File: src/rtl/acorn128_host_if_pkg.sv
// acorn128_host_if_pkg
// Shared definitions for the ACORN-128 host interface slice:
//   state_t   - controller states (LOAD, RUN, DRAIN, CLR)
//   WORD_W    - host bus word width
//   WORDS_IN  - host beats per load (key, IV, AD, PT x 4 words)
//   WORDS_OUT - output words per result (ct x 4, tag x 4)
//   DATA_LEN  - fixed message length reported to the core
package acorn128_host_if_pkg;

    typedef enum logic [1:0] {
        LOAD  = 2'd0,
        RUN   = 2'd1,
        DRAIN = 2'd2,
        CLR   = 2'd3
    } state_t;

    localparam int WORD_W    = 32;
    localparam int WORDS_IN  = 16;
    localparam int WORDS_OUT = 8;
    localparam int DATA_LEN  = 128;

endpackage

File: src/rtl/acorn128_host_if_if.sv
// acorn128_host_if_if
// Host-side streaming bus of the ACORN-128 host interface.
//   s_valid/s_ready/s_data : host -> block input words
//   m_valid/m_ready/m_data : block -> host output words
//   m_last                 : marks the final output word
// Modports:
//   master - the host side (drives s_valid, s_data, m_ready)
//   slave  - the acorn128_host_if block
interface acorn128_host_if_if;
    import acorn128_host_if_pkg::*;

    logic              s_valid;
    logic              s_ready;
    logic [WORD_W-1:0] s_data;
    logic              m_valid;
    logic              m_ready;
    logic [WORD_W-1:0] m_data;
    logic              m_last;

    modport master (
        output s_valid, s_data, m_ready,
        input  s_ready, m_valid, m_data, m_last
    );

    modport slave (
        input  s_valid, s_data, m_ready,
        output s_ready, m_valid, m_data, m_last
    );

endinterface

File: src/rtl/acorn128_host_if_word_pack.sv
// acorn128_word_pack
// Assembles one 128-bit field from four 32-bit host words. Each load shifts
// the new word in at the top, so after four loads word k sits at bits
// [32k+31:32k] (first word ends up least significant).
// Ports:
//   clk, rst - clock and asynchronous active-high reset
//   load     - shift in 'word' this cycle
//   word     - incoming 32-bit host word
//   field    - assembled 128-bit field
module acorn128_word_pack
    import acorn128_host_if_pkg::*;
(
    input  logic                  clk,
    input  logic                  rst,
    input  logic                  load,
    input  logic [WORD_W-1:0]     word,
    output logic [4*WORD_W-1:0]   field
);

    always_ff @(posedge clk or posedge rst) begin
        if (rst) begin
            field <= '0;
        end else if (load) begin
            field <= {word, field[4*WORD_W-1:WORD_W]};
        end
    end

endmodule

File: src/rtl/acorn128_host_if.sv
// acorn128_host_if
// Host adapter for an ACORN-128 cipher core. Collects 16 host words
// (key, IV, AD, PT - four words each, low word first), starts the core,
// waits for it, then streams ciphertext and tag (8 words, low word first)
// back to the host, pulses core_rst and returns to loading.
// Ports:
//   clk, rst        - clock and asynchronous active-high reset
//   bus (slave)     - host input/output stream (see acorn128_host_if_if)
//   core_rst        - one-cycle reset pulse to the core after each result
//   core_start      - held high while the core is running
//   core_encrypt    - encrypt select (mirrors core_start)
//   core_key/iv/ad/pt, core_len - operands to the core
//   core_ready      - core done; core_ct/core_tag valid
//   busy            - high in RUN or DRAIN
//   timeout_err     - sticky abort flag
// Configuration:
//   ACORN128_HOST_TIMEOUT_EN - when defined, RUN aborts after TIMEOUT_CYCLES
//   cycles without core_ready; otherwise RUN waits forever and timeout_err=0.
module acorn128_host_if
    import acorn128_host_if_pkg::*;
#(
    parameter int TIMEOUT_CYCLES = 8191
)
(
    input  logic                 clk,
    input  logic                 rst,
    acorn128_host_if_if.slave    bus,
    output logic                 core_rst,
    output logic                 core_start,
    output logic                 core_encrypt,
    output logic [127:0]         core_key,
    output logic [127:0]         core_iv,
    output logic [127:0]         core_ad,
    output logic [127:0]         core_pt,
    output logic [63:0]          core_len,
    input  logic                 core_ready,
    input  logic [127:0]         core_ct,
    input  logic [127:0]         core_tag,
    output logic                 busy,
    output logic                 timeout_err
);

    // The run counter is 13 bits wide, so larger limits cannot be honoured.
    if (TIMEOUT_CYCLES < 1 || TIMEOUT_CYCLES > 8191) begin : g_bad_timeout
        $error("acorn128_host_if: TIMEOUT_CYCLES out of range 1..8191");
    end

    state_t         state;
    logic [3:0]     word_cnt;
    logic [2:0]     out_cnt;
    logic [255:0]   out_buf;
    logic           s_ready_q;
    logic           m_valid_q;
    logic           beat;
    logic [127:0]   field_q [4];

`ifdef ACORN128_HOST_TIMEOUT_EN
    logic [12:0]    run_cnt;
    logic           timeout_q;
`endif

    assign beat = (state == LOAD) && bus.s_valid && s_ready_q;

    // word_cnt[3:2] selects the field (key, IV, AD, PT) taking this beat.
    for (genvar f = 0; f < 4; f++) begin : g_pack
        acorn128_word_pack u_pack (
            .clk   (clk),
            .rst   (rst),
            .load  (beat && (word_cnt[3:2] == 2'(f))),
            .word  (bus.s_data),
            .field (field_q[f])
        );
    end

    always_ff @(posedge clk or posedge rst) begin
        if (rst) begin
            state      <= LOAD;
            word_cnt   <= '0;
            out_cnt    <= '0;
            out_buf    <= '0;
            s_ready_q  <= 1'b1;
            m_valid_q  <= 1'b0;
            core_start <= 1'b0;
            core_rst   <= 1'b0;
`ifdef ACORN128_HOST_TIMEOUT_EN
            run_cnt    <= '0;
            timeout_q  <= 1'b0;
`endif
        end else begin
            case (state)
                LOAD: begin
                    if (beat) begin
                        word_cnt <= word_cnt + 4'd1;
`ifdef ACORN128_HOST_TIMEOUT_EN
                        timeout_q <= 1'b0;
                        run_cnt   <= '0;
`endif
                        if (word_cnt == 4'(WORDS_IN - 1)) begin
                            state      <= RUN;
                            s_ready_q  <= 1'b0;
                            core_start <= 1'b1;
                        end
                    end
                end
                RUN: begin
                    if (core_ready) begin
                        out_buf    <= {core_tag, core_ct};
                        out_cnt    <= '0;
                        core_start <= 1'b0;
                        m_valid_q  <= 1'b1;
                        state      <= DRAIN;
                    end
`ifdef ACORN128_HOST_TIMEOUT_EN
                    else if (run_cnt == 13'(TIMEOUT_CYCLES - 1)) begin
                        timeout_q  <= 1'b1;
                        core_start <= 1'b0;
                        core_rst   <= 1'b1;
                        state      <= CLR;
                    end else begin
                        run_cnt <= run_cnt + 13'd1;
                    end
`endif
                end
                DRAIN: begin
                    if (bus.m_ready) begin
                        if (out_cnt == 3'(WORDS_OUT - 1)) begin
                            m_valid_q <= 1'b0;
                            core_rst  <= 1'b1;
                            state     <= CLR;
                        end else begin
                            out_cnt <= out_cnt + 3'd1;
                        end
                    end
                end
                CLR: begin
                    core_rst  <= 1'b0;
                    s_ready_q <= 1'b1;
                    state     <= LOAD;
                end
                default: state <= LOAD;
            endcase
        end
    end

    // Output words come straight from the captured buffer, so m_data and
    // m_last only move when out_cnt advances on an accepted transfer.
    assign bus.m_data  = out_buf[{out_cnt, 5'b0} +: WORD_W];
    assign bus.m_last  = m_valid_q && (out_cnt == 3'(WORDS_OUT - 1));
    assign bus.m_valid = m_valid_q;
    assign bus.s_ready = s_ready_q;

    assign core_encrypt = core_start;
    assign core_len     = 64'(DATA_LEN);
    assign core_key     = field_q[0];
    assign core_iv      = field_q[1];
    assign core_ad      = field_q[2];
    assign core_pt      = field_q[3];
    assign busy         = (state == RUN) || (state == DRAIN);

`ifdef ACORN128_HOST_TIMEOUT_EN
    assign timeout_err = timeout_q;
`else
    assign timeout_err = 1'b0;
`endif

endmodule

File: src/flat_wrapper.sv
// flat-port wrapper written by rule: the top's interface ports become plain ports
module acorn128_host_if_flat import acorn128_host_if_pkg::*;
#(
    parameter int TIMEOUT_CYCLES = 8191
)
  (clk, rst, core_rst, core_start, core_encrypt, core_key, core_iv, core_ad, core_pt, core_len, core_ready, core_ct, core_tag, busy, timeout_err, bus_s_valid, bus_s_data, bus_m_ready, bus_s_ready, bus_m_valid, bus_m_data, bus_m_last);
  acorn128_host_if_if bus_i ();
  input  logic clk;
  input  logic rst;
  output logic core_rst;
  output logic core_start;
  output logic core_encrypt;
  output logic [127:0] core_key;
  output logic [127:0] core_iv;
  output logic [127:0] core_ad;
  output logic [127:0] core_pt;
  output logic [63:0] core_len;
  input  logic core_ready;
  input  logic [127:0] core_ct;
  input  logic [127:0] core_tag;
  output logic busy;
  output logic timeout_err;
  input wire logic [$bits(bus_i.s_valid)-1:0] bus_s_valid;
  input wire logic [$bits(bus_i.s_data)-1:0] bus_s_data;
  input wire logic [$bits(bus_i.m_ready)-1:0] bus_m_ready;
  output wire logic [$bits(bus_i.s_ready)-1:0] bus_s_ready;
  output wire logic [$bits(bus_i.m_valid)-1:0] bus_m_valid;
  output wire logic [$bits(bus_i.m_data)-1:0] bus_m_data;
  output wire logic [$bits(bus_i.m_last)-1:0] bus_m_last;
  assign bus_i.s_valid = bus_s_valid;
  assign bus_i.s_data = bus_s_data;
  assign bus_i.m_ready = bus_m_ready;
  assign bus_s_ready = bus_i.s_ready;
  assign bus_m_valid = bus_i.m_valid;
  assign bus_m_data = bus_i.m_data;
  assign bus_m_last = bus_i.m_last;
  acorn128_host_if #(.TIMEOUT_CYCLES(TIMEOUT_CYCLES)) u_core (.clk(clk), .rst(rst), .bus(bus_i), .core_rst(core_rst), .core_start(core_start), .core_encrypt(core_encrypt), .core_key(core_key), .core_iv(core_iv), .core_ad(core_ad), .core_pt(core_pt), .core_len(core_len), .core_ready(core_ready), .core_ct(core_ct), .core_tag(core_tag), .busy(busy), .timeout_err(timeout_err));
endmodule
File: config.mk
export PLATFORM = asap7
export DESIGN_NAME = acorn128_host_if_flat
export DESIGN_NICKNAME = d
export VERILOG_FILES = /design/src/rtl/acorn128_host_if_pkg.sv /design/src/rtl/acorn128_host_if_if.sv /design/src/rtl/acorn128_host_if_word_pack.sv /design/src/rtl/acorn128_host_if.sv /design/src/flat_wrapper.sv
export SDC_FILE = /design/constraint.sdc
export NUM_CORES = 1
export LEC_CHECK = 0
export BUFFER_PORTS_ARGS = -buffer_cell BUFx2_ASAP7_75t_R
export CAP_MARGIN = 20
export CORE_UTILIZATION = 50
export CORNER = TC
export DETAILED_ROUTE_END_ITERATION = 6
export PLACE_DENSITY = 0.72
export SYNTH_ARGS = -nofsm -noshare
export SYNTH_HDL_FRONTEND = slang
export SYNTH_SLANG_ARGS = --single-unit
File: constraint.sdc
# times in ps, capacitances in fF
create_clock -name clk -period 3730 [get_ports clk]
set_clock_uncertainty 15 [all_clocks]
set_input_delay 0 -clock clk [delete_from_list [all_inputs] [get_ports clk]]
set_output_delay 0 -clock clk [all_outputs]
set_load 2 [all_outputs]
## Yosys cells after proc, flatten, opt, wreduce, memory -nomap -nowiden

Cells that the tools add are included.

- Bits in registers: 781
- Output and inout port bits: 616

- Shift operators: 1
- Equality and inequality tests: 14
- Muxes and demuxes: 24
- Reduce and logical (&&, ||, !) cells: 22
- Add/subtract/negate cells: 2

Operator list:

| cell | count |
|---|---|
| 256-bit by 9-bit indexed part select with 32-bit output | 1 |
| 4-bit AND reduction | 3 |
| 1-bit 2-to-1 mux | 10 |
| 2-bit 2-to-1 mux | 5 |
| 3-bit 2-to-1 mux | 3 |
| 2-bit == test, second input constant | 4 |
| 2-bit inequality test, second input constant | 4 |
| 1-bit case mux with 2 select lines | 4 |
| 2-bit case mux with 4 select lines | 1 |
| 2-bit nonzero test | 4 |
| 1-bit logical AND | 7 |
| 3-bit case mux with 2 select lines | 1 |
| 3-bit AND reduction | 2 |
| 5-bit AND reduction | 1 |
| 4-bit by 1-bit adder with 4-bit output, second input constant | 1 |
| 2-bit by 1-bit == test with 1-bit output, second input constant | 2 |
| 4-bit == test, second input constant | 1 |
| 2-bit zero test | 2 |
| 2-bit by 1-bit inequality test with 1-bit output, second input constant | 2 |
| 2-bit AND reduction | 2 |
| 3-bit by 1-bit adder with 3-bit output, second input constant | 1 |
| 3-bit == test, second input constant | 1 |
| 1-bit logical OR | 1 |

## Depth between registers and ports, before layout

Gate-level depths: netlist (run 1).

- Depth in word-level cells: 5
- Gate-level depth with buffers: 8

## By module

From an unflattened synthesis (run 1), not the netlist that was laid out.

- Cell total of the unflattened synthesis: 3761
- Area, all modules: 548.806 um2

Modules (own cells, without submodules):

| module | cells an instance | times used | area each (um2) |
|---|---|---|---|
| acorn128_word_pack | 575 | 4 | 84.462 |
| acorn128_host_if | 1461 | 1 | 210.958 |

## Worst setup path after synthesis (run 1)

Ideal clock, no wire load.

- Path type: reg2reg
- Start point: reg u_core.word_cnt[3]
- End point: reg u_core.g_pack[2].u_pack.field[127]
- Required time: 3696.2 ps
- Path buffers: 3
- Data arrival time: 240.8 ps
- Stages on the path, launching flop included: 7
- Setup slack: 3455.3 ps
- Cell sequence: DFFASRHQNx1 INVx1 AND5x1 BUFx6f BUFx6f BUFx6f OA21x2

- Cells in the longest elaborated chain, start to end: 2

Ends and longest elaborated chain:

| item | line | RTL |
|---|---|---|
| from (decl) | acorn128_host_if.sv:49 | `logic [3:0] word_cnt;` |
| from (signal assigned) | acorn128_host_if.sv:93 | `word_cnt <= word_cnt + 4'd1;` |
| 2-bit == test | acorn128_host_if.sv:69 | `.load (beat && (word_cnt[3:2] == 2'(f))),` |
| 1-bit logical AND | acorn128_host_if.sv:69 |  |
| to (signal assigned) | acorn128_host_if_word_pack.sv:24 | `field <= {word, field[4*WORD_W-1:WORD_W]};` |
| to (decl) | acorn128_host_if_word_pack.sv:17 | `output logic [4*WORD_W-1:0] field` |

Every way passes these cells.
A chain may end at the register's enable or synchronous reset.

## Worst setup path in the final report (run 1)

- Start point: reg u_core.state[1]
- End point: reg u_core.out_buf[70]

- Cells in the longest elaborated chain, start to end: 2

Ends and longest elaborated chain:

| item | line | RTL |
|---|---|---|
| from (decl) | acorn128_host_if.sv:48 | `state_t state;` |
| from (signal assigned) | acorn128_host_if.sv:77 | `state <= LOAD;` |
| from (signal assigned) | acorn128_host_if.sv:99 | `state <= RUN;` |
| from (signal assigned) | acorn128_host_if.sv:111 | `state <= DRAIN;` |
| 2-bit by 1-bit == test with 1-bit output | acorn128_host_if.sv:90 | `case (state)` |
| 2-bit AND reduction (no line) | - |  |
| to (signal assigned) | acorn128_host_if.sv:107 | `out_buf <= {core_tag, core_ct};` |
| to (decl) | acorn128_host_if.sv:51 | `logic [255:0] out_buf;` |

Every way passes these cells.

==> impl_metrics.py, run 1 <==
metrics = {
    "worst_setup_path": {
        "r2r_slack_ps": 2911,
        "reg2regPathDepth": 10,
        "cp-end-kind": "register",
        "start_kind": "register",
        "worstSetupPathType": "reg2reg",
        "crit_end": "u_core.out_buf[70]$_DFFE_PP0P_",
        "reg2reg_from": "u_core.state[1]$_DFFE_PP0P_",
        "critical_path_required_ps": 3796,
        "path_max_fanout": 93,
        "timing.rr.end": "u_core.out_buf[70]$_DFFE_PP0P_",
        "crit_start": "u_core.state[1]$_DFFE_PP0P_",
        "crit_arrival_ps": 884,
    },
    "die": {
        "die_x_um": 34.8,
        "row_count": 121,
        "initial_core_util_pct": 50.2,
        "dieArea_mm2": 0.00121,
        "boundaryPins": 909,
        "core_mm2": 0.00107,
        "die_h_um": 34.8,
    },
    "sta": {
        "setup-violations-final": 0,
        "setup_tns_ps": 0,
        "fin_crit_sh_pct": 21.9,
        "fin_crit_ps": 819,
        "rsz0062_at_grt": "false",
        "slew-limit-headroom_pct": -37.0,
        "finalWorstSetupSlack_ps": 2911,
        "hold_violations": 0,
        "fmax_ghz": 1.22,
        "tightestPinTransition_ps": 438,
        "slew_violations": 249,
    },
    "global_routing": {
        "busiest_layer": "M2",
        "grt_pass1_wl_um": 23000,
        "grt_max_degree": 187,
        "grtUsageTotal_pct": 15.5,
        "m3_usage_pct": 31.8,
        "grtUsagem4_pct": 6.61,
        "grt_util_m2_pct": 33.4,
        "overflow": 0,
        "grt_pass1_vias": 38300,
    },
    "worst_hold_path": {
        "min_path_type": "in2reg",
        "worstHoldStart": "core_ct[79]",
    },
    "place": {
        "hpwl_um": 10800,
        "portBuffers": 843,
        "globalplace.congestion": 0.586,
        "dp_slack_ps": 2958,
    },
    "synthesis": {
        "syn_area_per_cell_um2": 0.148,
        "post-synth-top-count-cell": "OA21x2",
        "synth.top_cell.area_share_pct": 55.2,
        "synthesis.instances": 3628,
        "synth_cell_types": 35,
        "ys_seq_area_share_pct": 55.2,
        "ys_ff_latch": 781,
        "synth_top_area_cell": "DFFASRHQNx1",
        "ys_top_cells_by_area": "DFFASRHQNx1, OA21x2, NAND2x1",
        "synthesis.area_um2": 537,
        "yosysWarnings": 1,
        "synth_ff_type": "DFFASRHQNx1",
        "synthTopCellsByCount": "OA21x2, DFFASRHQNx1, NAND2x1",
        "async_flop_share_pct": 100,
    },
    "clocking": {
        "cts_root_buf": "BUFx8",
        "clk_pin_slew_worst_paths_ps": 19,
        "cts_sinks": 781,
        "cts_tree": "built",
        "clock_path_buffers": 3,
        "numCtsBuffers": 44,
        "clock_latency_ps": 106,
        "htree_levels": 2,
    },
    "finish": {
        "diodes": 0,
        "syn_to_final_growth_pct": 42.9,
        "utilization_pct": 71.7,
        "final.fill_count": 4635,
        "fin_nets": 7129,
        "drive_gt1_share_pct": 56.2,
    },
    "route": {
        "vias": 49400,
        "wl_per_cell_um": 2.64,
        "drc_errors": 0,
        "drt_wl_total_um": 19000,
        "drt_iter0_markers": 1420,
        "final_antenna_net_count": 0,
        "first_pass_iters": 5,
        "vias_per_cell": 6.89,
    },
    "power_and_ir_drop": {
        "powerDensity_mw_per_mm2": 1870,
        "peakVddDrop_uv": 1260,
        "total_power_mw": 1.43,
        "leakagePower_nw": 581,
    },
    "run_status": {
        "status": "complete, but fails checks",
        "violations": "max-slew violations",
    },
    "job": {
        "maxCapViolCount": 0,
    },
}
-- cell usage in the layout (no fill, tap or decap), types with 2 or more instances in the layout --
cell type | netlist | layout
AND2x2 | 3 | 3
INVx4 | 0 | 10
BUFx2 | 145 | 2578
OR5x2 | 3 | 3
OA21x2 | 800 | 800
OR5x1 | 2 | 2
INVx3 | 1 | 6
AND5x1 | 4 | 4
AND4x1 | 2 | 2
AND3x1 | 3 | 3
BUFx10 | 0 | 16
BUFx24 | 0 | 4
AO21x1 | 37 | 37
OR2x2 | 258 | 258
INVx2 | 1 | 2
NAND2x1 | 641 | 641
BUFx3 | 82 | 17
OA211x2 | 97 | 97
TIEHIx1 | 1 | 782
XNOR2x2 | 3 | 3
BUFx8 | 0 | 12
OAI21x1 | 33 | 33
TIELOx1 | 1 | 64
BUFx16f | 0 | 40
INVx1 | 620 | 618
XOR2x2 | 2 | 2
BUFx6f | 59 | 5
INVx8 | 0 | 2
OR3x1 | 35 | 35
DFFASRHQNx1 | 781 | 781
-- layout make-up --
class	count	area (um^2)	area share [%]
Timing Repair Buffer	2608	193	25.2
Sequential cell	781	296	38.6
Tie cell	846	37.0	4.83
Clock inverter	17	1.55	0.202
Clock buffer	64	17.1	2.24
Multi-Input combinational cell	1933	186	24.2
Inverter	622	27.3	3.56
Tap cell	303	8.84	1.15
-- kinds of logic after synthesis --
logic type      Yosys count  synth area share, %
simple gates            955                 15.7
flops                   781                 55.2
xor+xnor                  5                0.149
other cells               2               0.0163
buf+inv                 912                 10.2
compound gates          973                 18.8
-- sequential cells by signal, indices dropped and copies added (netlist names) --
signal                      flops
u_core.core_rst                 1
u_core.word_cnt                 4
u_core.core_encrypt             1
u_core.g_pack.u_pack.field    512
u_core.bus.m_valid              1
u_core.out_cnt                  3
u_core.bus.s_ready              1
u_core.state                    2
u_core.out_buf                256
-- power breakdown --
group | switching (mW) | leakage [nW] | internal, mW
combinational | 0.361 | 404 | 0.367
sequential | 0.0798 | 148 | 0.434
clock | 0.0918 | 28.4 | 0.0985
-- routing by layer --
layer	routed length, um	vias up
M4	3190	1054
M1	-	16700
M2	4910	26100
M7	22	-
M6	10	10
M3	9390	5493
M5	1440	34
-- through the flow --
stage | hold WS, ps | instances | area [um^2]
2_1_floorplan | -4.33 | 4472 | 573
3_3_place_gp | 7.14 | 5355 | 620
3_5_place_dp | 7.36 | 5355 | 620
4_1_cts | -58.4 | 6527 | 718
5_1_grt | 0.359 | 7174 | 767
6_report | 5.30 | 7174 | 767
-- worst max-delay path: stages (launching register included) --
cell         delay, ps
DFFASRHQNx1        104
INVx1               61
OR3x1              100
BUFx10              57
BUFx24              32
BUFx3              111
BUFx3              129
OR2x2               53
BUFx2               20
OA21x2              22
BUFx2               20
-- what timing repair did --
| action | 4_1_cts | 5_1_grt |
|---|---|---|
| hold buffers | 1091 | 643 |
| setup buffers | 0 | 0 |
| endpoints found under the hold margin | 539 | 266 |
| endpoints found under the setup margin | 0 | 0 |
-- how the worst min path moves through the flow --
| stage | depth (start not counted) | slack [ps] | end |
|---|---|---|---|
| 2_1_floorplan | 1 | -4 | u_core.out_buf[128]$_DFFE_PP0P_ |
| 3_3_place_gp | 2 | 7 | u_core.g_pack[1].u_pack.field[24]$_DFFE_PP0P_ |
| 3_5_place_dp | 2 | 7 | u_core.g_pack[1].u_pack.field[24]$_DFFE_PP0P_ |
| 4_1_cts | 4 | -58 | u_core.word_cnt[1]$_DFFE_PP0P_ |
| 5_1_grt | 8 | 0.4 | u_core.out_buf[95]$_DFFE_PP0P_ |
| 6_report | 8 | 5 | u_core.out_buf[79]$_DFFE_PP0P_ |
Note: power is estimated with default switching activity, not from simulation.
==> run 2: changes to the inputs <==
==> constraint.sdc (replaced) <==
# times in ps, capacitances in fF
create_clock -name clk -period 780 [get_ports clk]
set_clock_uncertainty 15 [all_clocks]
set_input_delay 0 -clock clk [delete_from_list [all_inputs] [get_ports clk]]
set_output_delay 0 -clock clk [all_outputs]
set_load 2 [all_outputs]
==> run 2 against run 1 <==
Effect of this change: the run still ends with max-slew violations unresolved; hold slack worse by 3.8 ps; first-iteration DRC count is 1.1% higher; setup slack worse by 2700 ps; clock-buffer cell count is 1 lower; global-route usage is 0.051 points lower; core utilization is 0.086 points higher; cell count is 0.18% higher; final area is 0.12% higher; flip-flop and latch count stayed put; highest routed layer unchanged; die area stayed put; clock power grew to 4.6 times the previous value; sequential power grew to 4.8 times the previous value.
==> impl_metrics.py, run 2 (synthesis results as in run 1) <==
metrics = {
    "power_and_ir_drop": {
        "clockPowerShare_pct": 12.9,
        "p_seq_share_pct": 36.2,
        "p_int_mw": 4.26,
        "leakagePower_nw": 581,
        "powerDensity_mw_per_mm2": 8880,
        "comb_power_share_pct": 51.0,
        "switching_share_pct": 37.4,
        "power.switching_mw": 2.55,
        "peakVddDrop_uv": 6120,
    },
    "sta": {
        "setup-violations-final": 0,
        "fin_crit_ps": 577,
        "tightestPinTransition_ps": 433,
        "fmax_ghz": 1.73,
        "fin_crit_sh_pct": 73.9,
        "slew-limit-headroom_pct": -35.4,
        "finalWorstSetupSlack_ps": 203,
        "setup_tns_ps": 0,
        "slew_violations": 180,
        "rsz0062_at_grt": "false",
        "hold_violations": 0,
    },
    "finish": {
        "drive_gt1_share_pct": 56.3,
        "largest_reg_flops": 512,
        "stdcell_area_um2": 768,
        "fin_nets": 7144,
        "syn_to_final_growth_pct": 43.0,
        "layout_common_cells": "BUFx2, OA21x2, TIEHIx1",
        "final_common_cell": "BUFx2",
        "top_regs": "u_core.g_pack.u_pack.field (512), u_core.out_buf (256), u_core.word_cnt (4)",
        "diodes": 0,
        "regMostFlops": "u_core.g_pack.u_pack.field",
    },
    "route": {
        "m2_length_um": 4980,
        "wl_m4_um": 3160,
        "drc_errors": 0,
        "drt_wl_total_um": 18900,
        "wl_per_cell_um": 2.63,
        "vias": 49500,
        "vias_per_cell": 6.89,
        "drt_iter0_markers": 1435,
        "routed-wl-m3_um": 9380,
        "first_pass_iters": 7,
        "final_antenna_net_count": 0,
    },
    "run_status": {
        "status": "complete, but fails checks",
        "violations": "max-slew violations",
    },
    "die": {
        "die_h_um": 34.8,
        "die_x_um": 34.8,
        "initial_core_util_pct": 50.2,
        "core_mm2": 0.00107,
        "boundaryPins": 909,
        "row_count": 121,
        "dieArea_mm2": 0.00121,
    },
    "global_routing": {
        "grt_pass1_vias": 38300,
        "overflow": 0,
        "grt_pass1_wl_um": 22900,
        "grtUsageTotal_pct": 15.4,
        "grt_max_degree": 224,
    },
    "worst_setup_path": {
        "critical_path_required_ps": 765,
        "cp-end-kind": "output port",
        "worstPathCellList": "BUFx10 -> NAND2x1 -> OA211x2 -> OR3x1 -> OA21x2 -> BUFx2",
        "cp_slowest_cell": "DFFASRHQNx1",
        "crit_arrival_ps": 562,
        "slowest_delay_ps": 133,
        "worstSetupPathType": "reg2out",
        "path_max_fanout": 102,
        "start_kind": "register",
    },
    "clocking": {
        "clk_pin_slew_worst_paths_ps": 22,
        "htree_levels": 2,
        "cts_root_buf": "BUFx8",
        "cts_sinks": 781,
        "numCtsBuffers": 43,
        "clock_path_buffers": 3,
        "clock_latency_ps": 109,
        "cts_tree": "built",
    },
    "place": {
        "hpwl_um": 10700,
        "dp_slack_ps": 330,
        "portBuffers": 843,
        "post_dp_cell_area_um2": 620,
        "globalplace.congestion": 0.577,
    },
    "job": {
        "maxCapViolCount": 0,
    },
    "worst_hold_path": {
        "min_path_type": "in2reg",
    },
}
[run 2: final cells by class]
| type | count | area (um^2) |
|---|---|---|
| timing repair buffer | 2624 | 195 |
| sequential | 781 | 296 |
| tap | 303 | 8.84 |
| fill | 4705 | 302 |
| multi-input combinational | 1933 | 186 |
| clock buffer | 63 | 16.0 |
| clock inverter | 15 | 1.90 |
| inverter | 622 | 27.4 |
| tie | 846 | 37.0 |
[run 2: routing by layer]
metal / share of wire, % / vias to the layer above / global-route usage, %
M1: - / 16800 / -
M2: 26 / 26300 / 32.6
M3: 50 / 5439 / 32.6
M4: 17 / 1020 / 6.99
M5: 7.1 / 20 / 3.64
M6: 0.037 / 4 / 0
M7: 0.058 / - / 0
[run 2: path summary, 6_finish.rpt]
| kind | from | to | slack (ps) | cells after the start |
|---|---|---|---|---|
| max in group asynchronous | rst | u_core.bus.s_ready$_DFFE_PP1P_ | 535 | 8 |
| worst max register to register | u_core.state[1]$_DFFE_PP0P_ | u_core.out_buf[85]$_DFFE_PP0P_ | 229 | 7 |
| worst max-delay path | u_core.out_cnt[1]$_DFFE_PP0P_ | bus_m_data[21] | 203 | 6 |
| min in group asynchronous | rst | u_core.out_buf[160]$_DFFE_PP0P_ | 12 | 8 |
| worst min-delay path | core_ct[63] | u_core.out_buf[63]$_DFFE_PP0P_ | 2 | 8 |
| worst min register to register | u_core.bus.m_valid$_DFFE_PP0P_ | u_core.bus.m_valid$_DFFE_PP0P_ | 43 | 1 |
[run 2: worst max-delay path: cells and delay by family, from the launching register on]
kind | cells | cell delay (ps)
buffers and inverters | 2 | 93
AOI/OAI and AO/OA | 2 | 64
and+or+nand+nor | 2 | 84
DFF | 1 | 133
[run 2: what timing repair did]
action	CTS	global route
hold buffers	1089	662
setup buffers	0	0
hold endpoints to repair	579	271
[run 2: per-stage QoR]
step | hold slack (ps) | util, % | power, mW | cells
after detailed placement | 12.2 | 58.0 | 5.42 | 5354
final | 1.51 | 71.8 | 6.81 | 7187
after CTS | -62.1 | 67.1 | 6.60 | 6521
after floorplan | -4.33 | - | 4.64 | 4472
after global routing | -2.09 | 71.8 | 6.97 | 7187
after global placement | 12.1 | 58.0 | 5.40 | 5354
[run 2: power groups by stage]
stage,logic (mW),clock network (mW),registers [mW]
6_report,3.47,0.877,2.46
5_1_grt,3.57,0.904,2.49
4_1_cts,3.29,0.868,2.44
3_5_place_dp,2.96,0,2.47
3_3_place_gp,2.94,0,2.46
2_1_floorplan,2.20,0,2.43
